--- src/rtl/cmd_arbiter.sv ---
// cmd_arbiter: chooses between a host (SPI) command source and an internal
// sequencer. Each accepted command is issued to the decoder as a one-cycle
// strobe, followed by a fixed idle gap. The host wins ties unless the
// sequencer has been passed over STARVE_LIMIT times in a row.
module cmd_arbiter #(
  parameter int DATAWORD_WIDTH = 16,
  parameter int GAP_CYCLES     = 2,
  parameter int STARVE_LIMIT   = 4
) (
  input  logic                      sys_clk,
  input  logic                      rst_n,
  input  logic [7:0]                host_cmd,
  input  logic [DATAWORD_WIDTH-1:0] host_data,
  input  logic                      host_valid,
  output logic                      host_ready,
  input  logic [7:0]                seq_cmd,
  input  logic [DATAWORD_WIDTH-1:0] seq_data,
  input  logic                      seq_valid,
  output logic                      seq_ready,
  output logic [7:0]                cmd_word,
  output logic [DATAWORD_WIDTH-1:0] data_word,
  output logic                      cmd_valid,
  output logic                      grant_src,
  output logic                      busy
);

  localparam logic [1:0] ST_IDLE  = 2'd0;
  localparam logic [1:0] ST_ISSUE = 2'd1;
  localparam logic [1:0] ST_GAP   = 2'd2;

  localparam logic [3:0] GAP_LOAD   = 4'(GAP_CYCLES);
  localparam logic [3:0] STARVE_LIM = 4'(STARVE_LIMIT);

  logic [1:0]                state_reg,      state_next;
  logic [3:0]                starve_cnt_reg, starve_cnt_next;
  logic [3:0]                gap_cnt_reg,    gap_cnt_next;
  logic [7:0]                cmd_word_reg,   cmd_word_next;
  logic [DATAWORD_WIDTH-1:0] data_word_reg,  data_word_next;
  logic                      cmd_valid_reg,  cmd_valid_next;
  logic                      grant_src_reg,  grant_src_next;

  logic sel_seq;
  logic sel_host;
  logic accept_ok;

  // Source selection and ready generation; ready is forced low during reset
  always_comb begin
    sel_seq    = seq_valid && (!host_valid || (starve_cnt_reg >= STARVE_LIM));
    sel_host   = host_valid && !sel_seq;
    accept_ok  = rst_n && (state_reg == ST_IDLE);
    host_ready = accept_ok && sel_host;
    seq_ready  = accept_ok && sel_seq;
  end

  // Next-state, capture, starvation and gap counter logic
  always_comb begin
    state_next      = state_reg;
    starve_cnt_next = starve_cnt_reg;
    gap_cnt_next    = gap_cnt_reg;
    cmd_word_next   = cmd_word_reg;
    data_word_next  = data_word_reg;
    grant_src_next  = grant_src_reg;
    cmd_valid_next  = 1'b0;
    case (state_reg)
      ST_IDLE: begin
        if (seq_ready) begin
          cmd_word_next   = seq_cmd;
          data_word_next  = seq_data;
          grant_src_next  = 1'b1;
          cmd_valid_next  = 1'b1;
          starve_cnt_next = 4'd0;
          state_next      = ST_ISSUE;
        end else if (host_ready) begin
          cmd_word_next  = host_cmd;
          data_word_next = host_data;
          grant_src_next = 1'b0;
          cmd_valid_next = 1'b1;
          // Host passed the sequencer over: count it, saturating
          if (seq_valid && (starve_cnt_reg != 4'd15)) begin
            starve_cnt_next = starve_cnt_reg + 4'd1;
          end
          state_next = ST_ISSUE;
        end
      end
      ST_ISSUE: begin
        if (GAP_CYCLES > 0) begin
          gap_cnt_next = GAP_LOAD;
          state_next   = ST_GAP;
        end else begin
          state_next = ST_IDLE;
        end
      end
      ST_GAP: begin
        // Counter holds the cycles remaining including the current one
        if (gap_cnt_reg <= 4'd1) begin
          gap_cnt_next = 4'd0;
          state_next   = ST_IDLE;
        end else begin
          gap_cnt_next = gap_cnt_reg - 4'd1;
        end
      end
      default: begin
        state_next   = ST_IDLE;
        gap_cnt_next = 4'd0;
      end
    endcase
  end

  // State and output registers with asynchronous active-low reset
  always_ff @(posedge sys_clk or negedge rst_n) begin
    if (!rst_n) begin
      state_reg      <= ST_IDLE;
      starve_cnt_reg <= 4'd0;
      gap_cnt_reg    <= 4'd0;
      cmd_word_reg   <= 8'd0;
      data_word_reg  <= '0;
      cmd_valid_reg  <= 1'b0;
      grant_src_reg  <= 1'b0;
    end else begin
      state_reg      <= state_next;
      starve_cnt_reg <= starve_cnt_next;
      gap_cnt_reg    <= gap_cnt_next;
      cmd_word_reg   <= cmd_word_next;
      data_word_reg  <= data_word_next;
      cmd_valid_reg  <= cmd_valid_next;
      grant_src_reg  <= grant_src_next;
    end
  end

  // Registered outputs to the decoder
  always_comb begin
    cmd_word  = cmd_word_reg;
    data_word = data_word_reg;
    cmd_valid = cmd_valid_reg;
    grant_src = grant_src_reg;
    busy      = (state_reg != ST_IDLE);
  end

endmodule
--- config.mk ---
export PLATFORM = asap7
export DESIGN_NAME = cmd_arbiter
export DESIGN_NICKNAME = d
export VERILOG_FILES = /design/src/rtl/cmd_arbiter.sv
export SDC_FILE = /design/constraint.sdc
export NUM_CORES = 1
export LEC_CHECK = 0
export BUFFER_PORTS_ARGS = -buffer_cell BUFx3_ASAP7_75t_R
export CAP_MARGIN = 20
export CORE_ASPECT_RATIO = 1.1
export CORE_MARGIN = 1.2
export CORE_UTILIZATION = 45
export CORNER = TC
export DETAILED_ROUTE_END_ITERATION = 7
export GPL_ROUTABILITY_DRIVEN = 0
export PLACE_DENSITY_LB_ADDON = 0.08
export SETUP_SLACK_MARGIN = 2.0
export SYNTH_ARGS = -nofsm -noshare
export SYNTH_HDL_FRONTEND = slang
export SYNTH_SLANG_ARGS = --single-unit
--- constraint.sdc ---
# times in ps, capacitances in fF
create_clock -name sys_clk -period 245 [get_ports sys_clk]
set_clock_uncertainty 20 [all_clocks]
set_input_delay 49 -clock sys_clk [delete_from_list [all_inputs] [get_ports sys_clk]]
set_output_delay 49 -clock sys_clk [all_outputs]
set_load 1 [all_outputs]
--- asap7_excerpts/config.mk ---
# Some lines of asap7/config.mk
# The design's config.mk overrides what is set with ?=.
export DONT_USE_CELLS          = *x1p*_ASAP7* *xp*_ASAP7*
export DONT_USE_CELLS          += SDF* ICG*
export IO_PLACER_H             ?= M4
export IO_PLACER_V             ?= M5
export PLACE_DENSITY ?= 0.60
export MIN_ROUTING_LAYER       ?= M2
export MIN_CLK_ROUTING_LAYER   ?= M4
export MAX_ROUTING_LAYER       ?= M7
--- asap7_excerpts/tech.lef ---
# Some lines of asap7/lef/asap7_tech_1x_201209.lef
LAYER M1
  TYPE ROUTING ;
  DIRECTION VERTICAL ;
  PITCH 0.036 ;
  WIDTH 0.018 ;
END M1
LAYER M2
  TYPE ROUTING ;
  DIRECTION HORIZONTAL ;
  WIDTH 0.018 ;
  PITCH 0.045 0.036 ;
END M2
LAYER M3
  TYPE ROUTING ;
  DIRECTION VERTICAL ;
  PITCH 0.036 ;
  WIDTH 0.018 ;
END M3
LAYER M4
  TYPE ROUTING ;
  DIRECTION HORIZONTAL ;
  PITCH 0.048 ;
  WIDTH 0.024 ;
END M4
LAYER M5
  TYPE ROUTING ;
  DIRECTION VERTICAL ;
  PITCH 0.048 ;
  WIDTH 0.024 ;
END M5
LAYER M6
  TYPE ROUTING ;
  DIRECTION HORIZONTAL ;
  PITCH 0.064 ;
  WIDTH 0.032 ;
END M6
LAYER M7
  TYPE ROUTING ;
  DIRECTION VERTICAL ;
  PITCH 0.064 ;
  WIDTH 0.032 ;
  TYPE ROUTING ;
  DIRECTION VERTICAL ;
END M7
# Some lines of asap7/lef/asap7sc7p5t_28_R_1x_220121a.lef
SITE asap7sc7p5t
  CLASS CORE ;
  SIZE 0.054 BY 0.270 ;
END asap7sc7p5t
--- asap7_excerpts/setRC.tcl ---
# Some lines of asap7/setRC.tcl
# Resistance in kohm and capacitance in fF, per um of wire. Final timing uses extracted values instead.
set_layer_rc -layer M2 -resistance 4.62311E-02 -capacitance 1.84542E-01
set_layer_rc -layer M3 -resistance 3.63251E-02 -capacitance 1.53955E-01
set_layer_rc -layer M4 -resistance 2.03083E-02 -capacitance 1.89434E-01
set_layer_rc -layer M5 -resistance 1.93005E-02 -capacitance 1.71593E-01
set_layer_rc -layer M6 -resistance 1.18619E-02 -capacitance 1.76146E-01
set_layer_rc -layer M7 -resistance 1.25311E-02 -capacitance 1.47030E-01
set_wire_rc -signal -resistance 3.23151E-02 -capacitance 1.73323E-01
set_wire_rc -clock -resistance 5.13971E-02 -capacitance 1.44549E-01
--- asap7_excerpts/cells.lib ---
/* Parts of the Liberty data used for synthesis and timing (excerpt, values as in the source). It
   holds, for a selection of cell families, the type with the most instances after synthesis (run
   1). Some cells of the worst setup path after layout (run 1) are included. Delay tables are given
   for some arcs of that path, cut to the rows and columns near its slews and loads. Units and
   nominal conditions, the same in each file, are given once. Other cells, attributes and tables are
   omitted. */
/* asap7/lib/NLDM/asap7sc7p5t_INVBUF_RVT_TT_nldm_220122.lib.gz */
library (asap7sc7p5t_INVBUF_RVT_TT_nldm_211120) {
  delay_model : table_lookup;
  capacitive_load_unit (1,ff);
  leakage_power_unit : "1pW";
  time_unit : "1ps";
  voltage_unit : "1V";
  nom_temperature : 25;
  nom_voltage : 0.7;
  operating_conditions (PVT_0P7V_25C) {
    process : 1;
    temperature : 25;
    voltage : 0.7;
  }
  lu_table_template (delay_template_7x7_x1) {
    variable_1 : input_net_transition;
    variable_2 : total_output_net_capacitance;
  }
  cell (BUFx6f_ASAP7_75t_R) {
    area : 0.1458;
    pin (Y) {
      direction : output;
      function : "A";
      max_capacitance : 184.32;
      timing () {
        related_pin : "A";
        timing_sense : positive_unate;
        timing_type : combinational;
        cell_rise (delay_template_7x7_x1) {
          index_1 ("10, 20, 40");
          index_2 ("2.88, 5.76");
          values ( \
            "16.4199, 18.8364", \
            "19.7255, 22.1322", \
            "24.7103, 27.1907" \
          );
        }
      }
    }
    pin (A) {
      direction : input;
      capacitance : 1.20287;
    }
  }
  cell (INVx1_ASAP7_75t_R) {
    area : 0.04374;
    leakage_power () {
      value : 51.1588;
    }
    pin (Y) {
      direction : output;
      function : "!A";
      max_capacitance : 46.08;
    }
    pin (A) {
      direction : input;
      capacitance : 0.619928;
    }
  }
}
/* asap7/lib/NLDM/asap7sc7p5t_SEQ_RVT_TT_nldm_220123.lib */
library (asap7sc7p5t_SEQ_RVT_TT_nldm_220123) {
  lu_table_template (delay_template_7x7) {
    variable_1 : input_net_transition;
    variable_2 : total_output_net_capacitance;
  }
  cell (DFFASRHQNx1_ASAP7_75t_R) {
    area : 0.37908;
    leakage_power () {
      value : 288.555;
    }
    pin (QN) {
      direction : output;
      function : "IQN";
      max_capacitance : 46.08;
      timing () {
        related_pin : "CLK";
        timing_sense : non_unate;
        timing_type : rising_edge;
        cell_rise (delay_template_7x7) {
          index_1 ("20, 40, 80");
          index_2 ("1.44, 2.88, 5.76");
          values ( \
            "61.5683, 70.0939, 84.197", \
            "67.1315, 75.668, 89.7751", \
            "75.034, 83.5705, 97.6775" \
          );
        }
      }
    }
    pin (CLK) {
      direction : input;
      capacitance : 0.462899;
    }
    pin (D) {
      direction : input;
      capacitance : 0.561679;
    }
    pin (RESETN) {
      direction : input;
      capacitance : 0.73979;
    }
    pin (SETN) {
      direction : input;
      capacitance : 1.07945;
    }
    ff (IQN,IQNN) {
      clear : "!SETN";
      clocked_on : "CLK";
      next_state : "!D";
      preset : "!RESETN";
    }
  }
}
/* asap7/lib/NLDM/asap7sc7p5t_SIMPLE_RVT_TT_nldm_211120.lib.gz */
library (asap7sc7p5t_SIMPLE_RVT_TT_nldm_211120) {
  lu_table_template (delay_template_7x7_x1) {
    variable_1 : input_net_transition;
    variable_2 : total_output_net_capacitance;
  }
  cell (AND2x2_ASAP7_75t_R) {
    area : 0.08748;
    leakage_power () {
      value : 149.786;
    }
    pin (Y) {
      direction : output;
      function : "(A * B)";
      max_capacitance : 92.16;
    }
    pin (A) {
      direction : input;
      capacitance : 0.483326;
    }
    pin (B) {
      direction : input;
      capacitance : 0.526322;
    }
  }
  cell (AND2x4_ASAP7_75t_R) {
    area : 0.1458;
    pin (Y) {
      direction : output;
      function : "(A * B)";
      max_capacitance : 184.32;
      timing () {
        related_pin : "B";
        timing_sense : positive_unate;
        timing_type : combinational;
        cell_rise (delay_template_7x7_x1) {
          index_1 ("20, 40, 80");
          index_2 ("2.88, 5.76");
          values ( \
            "23.3771, 26.9482", \
            "28.2726, 31.9331", \
            "34.775, 38.4717" \
          );
        }
      }
    }
    pin (A) {
      direction : input;
      capacitance : 1.02282;
    }
    pin (B) {
      direction : input;
      capacitance : 0.986417;
    }
  }
  cell (AND4x1_ASAP7_75t_R) {
    area : 0.10206;
    pin (Y) {
      direction : output;
      function : "(A * B * C * D)";
      max_capacitance : 46.08;
      timing () {
        related_pin : "A";
        timing_sense : positive_unate;
        timing_type : combinational;
        cell_rise (delay_template_7x7_x1) {
          index_1 ("5, 10, 20");
          index_2 ("1.44, 2.88");
          values ( \
            "30.5538, 37.5555", \
            "31.7214, 38.6715", \
            "34.3027, 41.2806" \
          );
        }
      }
    }
    pin (A) {
      direction : input;
      capacitance : 0.59462;
    }
    pin (B) {
      direction : input;
      capacitance : 0.552521;
    }
    pin (C) {
      direction : input;
      capacitance : 0.549304;
    }
    pin (D) {
      direction : input;
      capacitance : 0.567779;
    }
  }
  cell (NOR2x1_ASAP7_75t_R) {
    area : 0.08748;
    leakage_power () {
      value : 82.0628;
    }
    pin (Y) {
      direction : output;
      function : "(!A * !B)";
      max_capacitance : 46.08;
    }
    pin (A) {
      direction : input;
      capacitance : 1.00136;
    }
    pin (B) {
      direction : input;
      capacitance : 1.01718;
    }
  }
  cell (OR4x1_ASAP7_75t_R) {
    area : 0.10206;
    leakage_power () {
      value : 88.8269;
    }
    pin (Y) {
      direction : output;
      function : "(A) + (B) + (C) + (D)";
      max_capacitance : 46.08;
    }
    pin (A) {
      direction : input;
      capacitance : 0.596175;
    }
    pin (B) {
      direction : input;
      capacitance : 0.551855;
    }
    pin (C) {
      direction : input;
      capacitance : 0.547777;
    }
    pin (D) {
      direction : input;
      capacitance : 0.567232;
    }
  }
}
# Cells and area after synthesis (run 1), for the excerpt's cell types
# synth_cell_usage
lib_cell	n	area_um2
DFFASRHQNx1	36	13.647
INVx1	34	1.487
OR4x1	25	2.552
AND2x2	25	2.187
NOR2x1	25	2.187
BUFx6f	2	0.292
AND4x1	2	0.204
AND2x4	1	0.146
types not in the excerpt (19)	70	10.439
all cells	220	33.140

# Worst setup path after layout (run 1), arc by arc
# Extracted parasitics: loads include the wires, and delays are computed at the effective capacitance, not at the whole load.
# layout_launch
path_type	register -> output
launch_clk_at_ps	51.0
# layout_path_arcs
lib_cell	arc	edges	input_wire_delay_ps	in_slew_ps	fanout	load_cap_fF	cell_delay_ps
DFFASRHQNx1	CLK to QN	rise to rise	0.0	32.3	2	1.99	68.2
BUFx6f	A to Y	rise to rise	0.1	31.6	3	2.43	22.2
AND4x1	A to Y	rise to rise	0.1	8.6	2	1.81	33.1
AND2x4	B to Y	rise to rise	0.1	24.5	2	2.20	23.6
BUFx6f	A to Y	rise to rise	0.2	10.4	1	1.51	15.4
# layout_capture
arrival_time_ps	214.1
required_time_ps	176.0
slack_ps	-38.1

==> parameters.txt, run 1 <==
Parameter                              Value

CTS
  Clock latency of the later-clocked register in the worst-skew pair ... 51 ps
  Sinks on Clock Net ... 36
  CTS Buf Count ... 5
  Clock-pin slew of the registers on the worst-case setup and hold paths ... 32 ps
  Maximum clock insertion buffer count ... 2
  Root buffer selected by CTS ... BUFx2
  CTS tree ... built
  Depth of the CTS H-tree ... 2

Die
  Die Y-Extent ... 11.4 µm
  Floorplan core area ... 70.0 µm²
  Width of the die ... 10.6 µm
  Floorplan die area ... 121 µm²
  # rows ... 32
  Initial Util ... 47.4%
  Top-level port count ... 81

Drt
  Vias ... 2,614
  Post-route ant nets ... 0
  Post-detailed-route via-to-cell ratio ... 6.19
  Total DRC errors in the routed layout ... 0
  Wire length on M3 ... 340 µm
  Total wire length after detailed routing ... 757 µm
  Initial drt markers ... 34
  M2 WL ... 297 µm
  Wire length per cell ... 1.79 µm
  Routed wl M4 ... 72 µm
  Length of the first detailed-routing pass in iterations ... 3

Hold path
  Path category of the worst min-delay check ... primary input to flip-flop

Timing
  Total negative setup slack ... -704 ps
  Pins Over Slew Limit ... 0
  Least setup slack across all paths after layout ... -38.1 ps
  Maximum clock frequency ... 3530 MHz
  Worst slew pin tran ... 88.9 ps
  Final hold viol count ... 0
  Final min period ... 283 ps
  Slew Limit Headroom ... 72.2%
  # setup viols final ... 29
  Setup repair after global routing missed its margin ... yes
  Crit share post-route ... 116%

Finish
  Sequential standard cell area ... 13.6 µm²
  Number of flip-flops under the largest register name ... 16
  Ant. Diodes ... 0
  Final Net Count ... 410
  Number of fillers in the final layout ... 396
  Fraction of layout instances using a drive strength above 1 ... 49.4%
  Synthesis-to-finish area growth ... 41.3%
  Multi-input gate area ... 15.9 µm²

Global routing
  Peak-usage layer in the global routing report ... M2
  M4 capacity usage during global routing ... 2.68%
  Overall routing resource usage ... 7.65%
  Global routing M2 resource utilization ... 17.9%
  Largest net degree at the start of global routing ... 30
  M3 track utilization from global routing ... 13.8%
  Number of global-route vias before repair ... 2,512
  Wire length of the first global-routing pass ... 1190 µm
  GRT Residual Overflow ... 0

Power
  Power per cell area ... 20,800 nW/µm²
  Final Power ... 0.975 mW
  Static leakage ... 37.6 nW
  IR Drop Worst-Case VDD ... 5120 µV

Yosys
  Number of warnings printed during yosys synthesis ... 1
  Count of distinct cell types in the synthesized netlist ... 27
  Area fraction of the dominant cell type after synthesis ... 41.2%
  Post-Synthesis Cells ... 220
  Cell types with the largest area share after synthesis ... DFFASRHQNx1, OA31x2, OR4x1
  Post-synth design cell area ... 33.1 µm²
  Syn Area/Cell ... 0.151 µm²
  Number of storage elements in the synthesis netlist ... 36
  Library cell occupying the most area in the post-synthesis netlist ... DFFASRHQNx1
  Part of the Yosys area used for sequential elements ... 41.2%

Setup path
  Critical Path Max Stage Delay ... 68 ps
  Critical path capture point ... seq_ready
  Worst path depth ... 4
  First element of the critical path ... state_reg[0]
  Worst path most repeated cell ... BUFx6f
  Maximum fanout count along the critical path ... 3
  Endpoint of the lowest-slack register-to-register path ... data_word[5]
  Crit-path leading delay family ... flip-flops
  Count of cells along the worst register-to-register path ... 7
  Critical Path End Type ... output port
  Crit Path Category ... flip-flop to output port
  Crit-path slowest cell ... DFFASRHQNx1
  Type of element launching the critical path ... flip-flop
  Crit path buffers/inverters ... 2
  Worst-case register-to-register setup slack ... -26 ps
  CP Data Required Time ... 176 ps
  Worst R2R Start ... state_reg[0]
  List of cells traversed by the critical path ... BUFx6f -> AND4x1 -> AND2x4 -> BUFx6f
  Worst path arrival time ... 214 ps

Status
  Violations in the final reports ... setup timing
  Result of the run ... finished, violations left

Placed design
  Sum of net half-perimeters after detailed placement ... 571 µm
  IO buf count ... 80
  DP Worst Slack ... 3.75 ps

Job
  Number of violations of the max-capacitance limit ... 0
## worst min-delay path, stage by stage
cell and delay, ps:
BUFx3 13, AND2x2 19, OA31x2 22
## report_power, final
group | switching [mW] | total, mW | internal [mW]
clock | 0.0555 | 0.0974 | 0.0419
sequential | 0.0625 | 0.343 | 0.281
combinational | 0.226 | 0.534 | 0.309
## per-layer routing
layer,vias up,part of all wire [%]
M1,980,-
M2,1413,39
M3,177,45
M4,44,9.5
M5,0,6.2
M6,0,0
M7,-,0
## logic make-up after synthesis
family,synth area share [%]
and+or+nand+nor,26.5
AOI/OAI and AO/OA,21.4
other,0.132
buffers and inverters,10.8
DFF,41.2
## cell usage after synthesis
library cell and count:
BUFx6f 2, AO21x1 5, OA31x2 24, BUFx4f 1, AO31x2 1, DFFASRHQNx1 36
NOR3x1 1, BUFx2 10, AND4x2 2, AND4x1 2, BUFx3 2, NAND2x1 4
BUFx12f 3, NAND3x1 1, NOR2x1 25, INVx1 34, OR5x2 1, AND2x2 25
OR3x1 2, AOI21x1 6, AND3x1 2, TIEHIx1 1, OAI21x1 2, AND5x1 1
AND2x4 1, AO211x2 1, OR4x1 25
## worst min path at each step
| stage | start | end | slack, ps | depth (start not counted) |
|---|---|---|---|---|
| 6_report | host_data[15] | data_word[15] | 12 | 3 |
| 4_1_cts | host_cmd[5] | cmd_word[5] | 11 | 3 |
| 3_3_place_gp | rst_n | cmd_word[6] | 44 | 2 |
| 5_1_grt | host_cmd[5] | cmd_word[5] | 6 | 3 |
| 3_5_place_dp | starve_cnt_reg[2] | starve_cnt_reg[2] | 44 | 1 |
| 2_1_floorplan | rst_n | cmd_valid | 8 | 0 |
## repair_timing
action                                  in CTS  in global routing
hold endpoints to repair                     7                  0
gates cloned                                 2                  0
setup buffers                                5                  3
pin swaps                                    1                  5
hold buffers                                 2                  0
endpoints found under the setup margin      23                 31
gates resized for setup                     10                  9
## layout by cell type, fill, tap and decap left out
| cell type | synthesis | layout |
|---|---|---|
| BUFx3 | 2 | 93 |
| DFFASRHQNx1 | 36 | 36 |
| TIEHIx1 | 1 | 36 |
| INVx1 | 34 | 33 |
| NOR2x1 | 25 | 25 |
| AND2x2 | 25 | 25 |
| OR4x1 | 25 | 25 |
| OA31x2 | 24 | 24 |
| BUFx6f | 2 | 12 |
| BUFx2 | 10 | 8 |
| AOI21x1 | 6 | 6 |
| BUFx12f | 3 | 6 |
| AO21x1 | 5 | 5 |
| NAND2x1 | 4 | 4 |
| AND4x1 | 2 | 2 |
| AND4x2 | 2 | 2 |
| AND3x1 | 2 | 2 |
| OR3x1 | 2 | 2 |
| OAI21x1 | 2 | 2 |
| NAND3x1 | 1 | 1 |
| AND2x4 | 1 | 1 |
| INVx3 | 0 | 1 |
| NOR3x1 | 1 | 1 |
| OR5x2 | 1 | 1 |
| AO31x2 | 1 | 1 |
| AND5x1 | 1 | 1 |
| AO211x2 | 1 | 1 |
| BUFx10 | 0 | 1 |
| BUFx4f | 1 | 1 |
## layout make-up
cell class,instances,area share [%]
clock buffers,7,1.37
well taps,64,3.99
repair buffers,114,25.0
multi-input cells,131,33.9
tie cells,36,3.36
inverters,34,3.24
flip-flops and latches,36,29.1
## metrics by stage
stage	instance area (µm²)	util [%]	std cells	hold WS, ps
after global placement	44.1	63.0	403	43.8
after floorplan	34.8	-	255	7.84
after CTS	45.8	65.4	419	11.0
after detailed placement	44.1	63.0	403	44.2
after global routing	46.8	66.9	422	6.02
final	46.8	66.9	422	12.5
Power figures use the tool's default switching activity.
==> inputs of run 2 (changes only) <==
==> constraint.sdc (replaced) <==
# times in ps, capacitances in fF
create_clock -name sys_clk -period 250 [get_ports sys_clk]
set_clock_uncertainty 20 [all_clocks]
set_input_delay 25 -clock sys_clk [delete_from_list [all_inputs] [get_ports sys_clk]]
set_output_delay 25 -clock sys_clk [all_outputs]
set_load 1 [all_outputs]
==> run 2 against run 1 <==
  * The flow still finishes with violations (setup timing)
  * Core utilization rose by 6.6 points
  * Non-clock buffer count rose by 56
  * Wire length rose by 10%
  * Design area rose by 9.9%
  * Power rose by 4.1%
  * Critical endpoint unchanged
  * Largest power group unchanged
==> parameters.txt, run 2 (synthesized netlist as in run 1, its figures left out) <==
Parameter                              Value

CTS
  Sinks on Clock Net ... 36
  Root buffer selected by CTS ... BUFx2
  CTS tree ... built
  Depth of the CTS H-tree ... 2
  CTS Buf Count ... 5
  Clock-pin slew of the registers on the worst-case setup and hold paths ... 34 ps
  Maximum clock insertion buffer count ... 2
  Clock latency of the later-clocked register in the worst-skew pair ... 53 ps

Setup path
  Type of element launching the critical path ... flip-flop
  Maximum fanout count along the critical path ... 2
  Worst path arrival time ... 226 ps
  First element of the critical path ... state_reg[0]
  Worst-case register-to-register setup slack ... -8 ps
  Worst R2R Start ... state_reg[1]
  Crit Path Category ... flip-flop to output port
  CP Data Required Time ... 205 ps
  Critical Path End Type ... output port

Die
  Width of the die ... 10.6 µm
  Die Y-Extent ... 11.4 µm
  Initial Util ... 47.4%
  Floorplan core area ... 70.0 µm²
  # rows ... 32
  Floorplan die area ... 121 µm²
  Top-level port count ... 81

Drt
  Total DRC errors in the routed layout ... 0
  Length of the first detailed-routing pass in iterations ... 2
  M2 WL ... 289 µm
  Initial drt markers ... 74
  Total wire length after detailed routing ... 833 µm
  Wire length per cell ... 1.74 µm
  Routed wl M4 ... 71 µm
  Vias ... 2,850
  Post-detailed-route via-to-cell ratio ... 5.94
  Wire length on M3 ... 414 µm
  Post-route ant nets ... 0

Global routing
  Wire length of the first global-routing pass ... 1270 µm
  Largest net degree at the start of global routing ... 37
  Overall routing resource usage ... 8.17%
  Number of global-route vias before repair ... 2,773
  GRT Residual Overflow ... 0

Timing
  Pins Over Slew Limit ... 0
  Slew Limit Headroom ... 64.7%
  Final min period ... 271 ps
  Total negative setup slack ... -190 ps
  Final hold viol count ... 0
  # setup viols final ... 28
  Worst slew pin tran ... 113 ps
  Worst hold slack across all endpoints ... 3.52 ps
  Least setup slack across all paths after layout ... -20.6 ps
  Crit share post-route ... 108%
  Maximum clock frequency ... 3700 MHz
  Setup repair after global routing missed its margin ... yes

Finish
  Fraction of layout instances using a drive strength above 1 ... 57.2%
  Number of fillers in the final layout ... 346
  Most common cell after layout, fill and taps aside ... BUFx3
  Final Net Count ... 467
  Top library cells by usage in the layout, fill and taps aside ... BUFx3, BUFx2, DFFASRHQNx1, TIEHIx1, INVx1
  Post-Layout Inst Area ... 51.5 µm²
  Synthesis-to-finish area growth ... 55.3%
  Ant. Diodes ... 0
  Number of flip-flops under the largest register name ... 16

Placed design
  Sum of net half-perimeters after detailed placement ... 518 µm
  DP Worst Slack ... 8.74 ps
  IO buf count ... 80
  Placed instance area ... 43.0 µm²

Power
  Power per cell area ... 19,700 nW/µm²
  Clock power share ... 9.6%
  Final Power ... 1.01 mW
  IR Drop Worst-Case VDD ... 4990 µV
  Static leakage ... 42.2 nW
  Seq pwr share ... 33.2%
  Combinational Power Share ... 57.2%
  Internal power ... 0.659 mW
  Switching portion of total power ... 35.0%
  Reported net switching power ... 0.355 mW

Hold path
  Path category of the worst min-delay check ... primary input to flip-flop
  Hold Startpoint ... host_data[5]

Status
  Violations in the final reports ... setup timing
  Result of the run ... finished, violations left

Job
  Number of violations of the max-capacitance limit ... 0
-- run 2: critical path, stage by stage, from the launching register on --
cell         delay, ps
DFFASRHQNx1         67
BUFx3               24
AND4x2              38
AND2x6              27
BUFx6f              16
-- run 2: metal layers --
metal  share of wire (%)  up-vias  GRT usage [%]
M6                     0        0              0
M1                     -     1096              -
M4                   8.5       54           2.91
M3                    50      189           17.0
M2                    35     1511           16.2
M7                     0        -              0
M5                   6.8        0           3.73
-- run 2: final cells by class --
| type | instances | area (µm²) | share of cell area [%] |
|---|---|---|---|
| clock buffer | 8 | 0.685 | 1.33 |
| multi-input combinational | 132 | 16.3 | 31.6 |
| sequential | 36 | 13.6 | 26.5 |
| tie | 36 | 1.57 | 3.06 |
| inverter | 34 | 1.55 | 3.00 |
| timing repair buffer | 170 | 15.9 | 30.9 |
| tap | 64 | 1.87 | 3.63 |
-- run 2: power groups by stage --
stage                     Sequential (mW)  Clock, mW  Combinational (mW)
after floorplan                     0.332          0               0.330
after global placement              0.342          0               0.475
after detailed placement            0.340          0               0.479
after CTS                           0.336     0.0976               0.533
after global routing                0.341      0.103               0.606
final                               0.337     0.0976               0.581
-- run 2: path summary, 6_finish.rpt --
| path | endpoint | cells past startpoint |
|---|---|---|
| setup / recovery | seq_ready | 4 |
| hold / removal | data_word[5] | 4 |
| setup reg to reg | data_word[13] | 6 |
| hold reg to reg | grant_src | 2 |
| max in group asynchronous | data_word[3] | 4 |
| min in group asynchronous | starve_cnt_reg[0] | 4 |
-- run 2: what timing repair did --
item / CTS / global route
setup endpoints to repair: 3 / 30
gates cloned: 1 / 4
pin swaps: 3 / 5
setup buffers: 11 / 9
hold buffers: 49 / 3
resized for setup: 16 / 21
hold endpoints to repair: 60 / 9
-- run 2: metrics by stage --
stage	utilization, %	std cells
5_1_grt	73.5	480
2_1_floorplan	-	255
6_report	73.5	480
3_3_place_gp	61.4	395
3_5_place_dp	61.4	395
4_1_cts	69.9	464
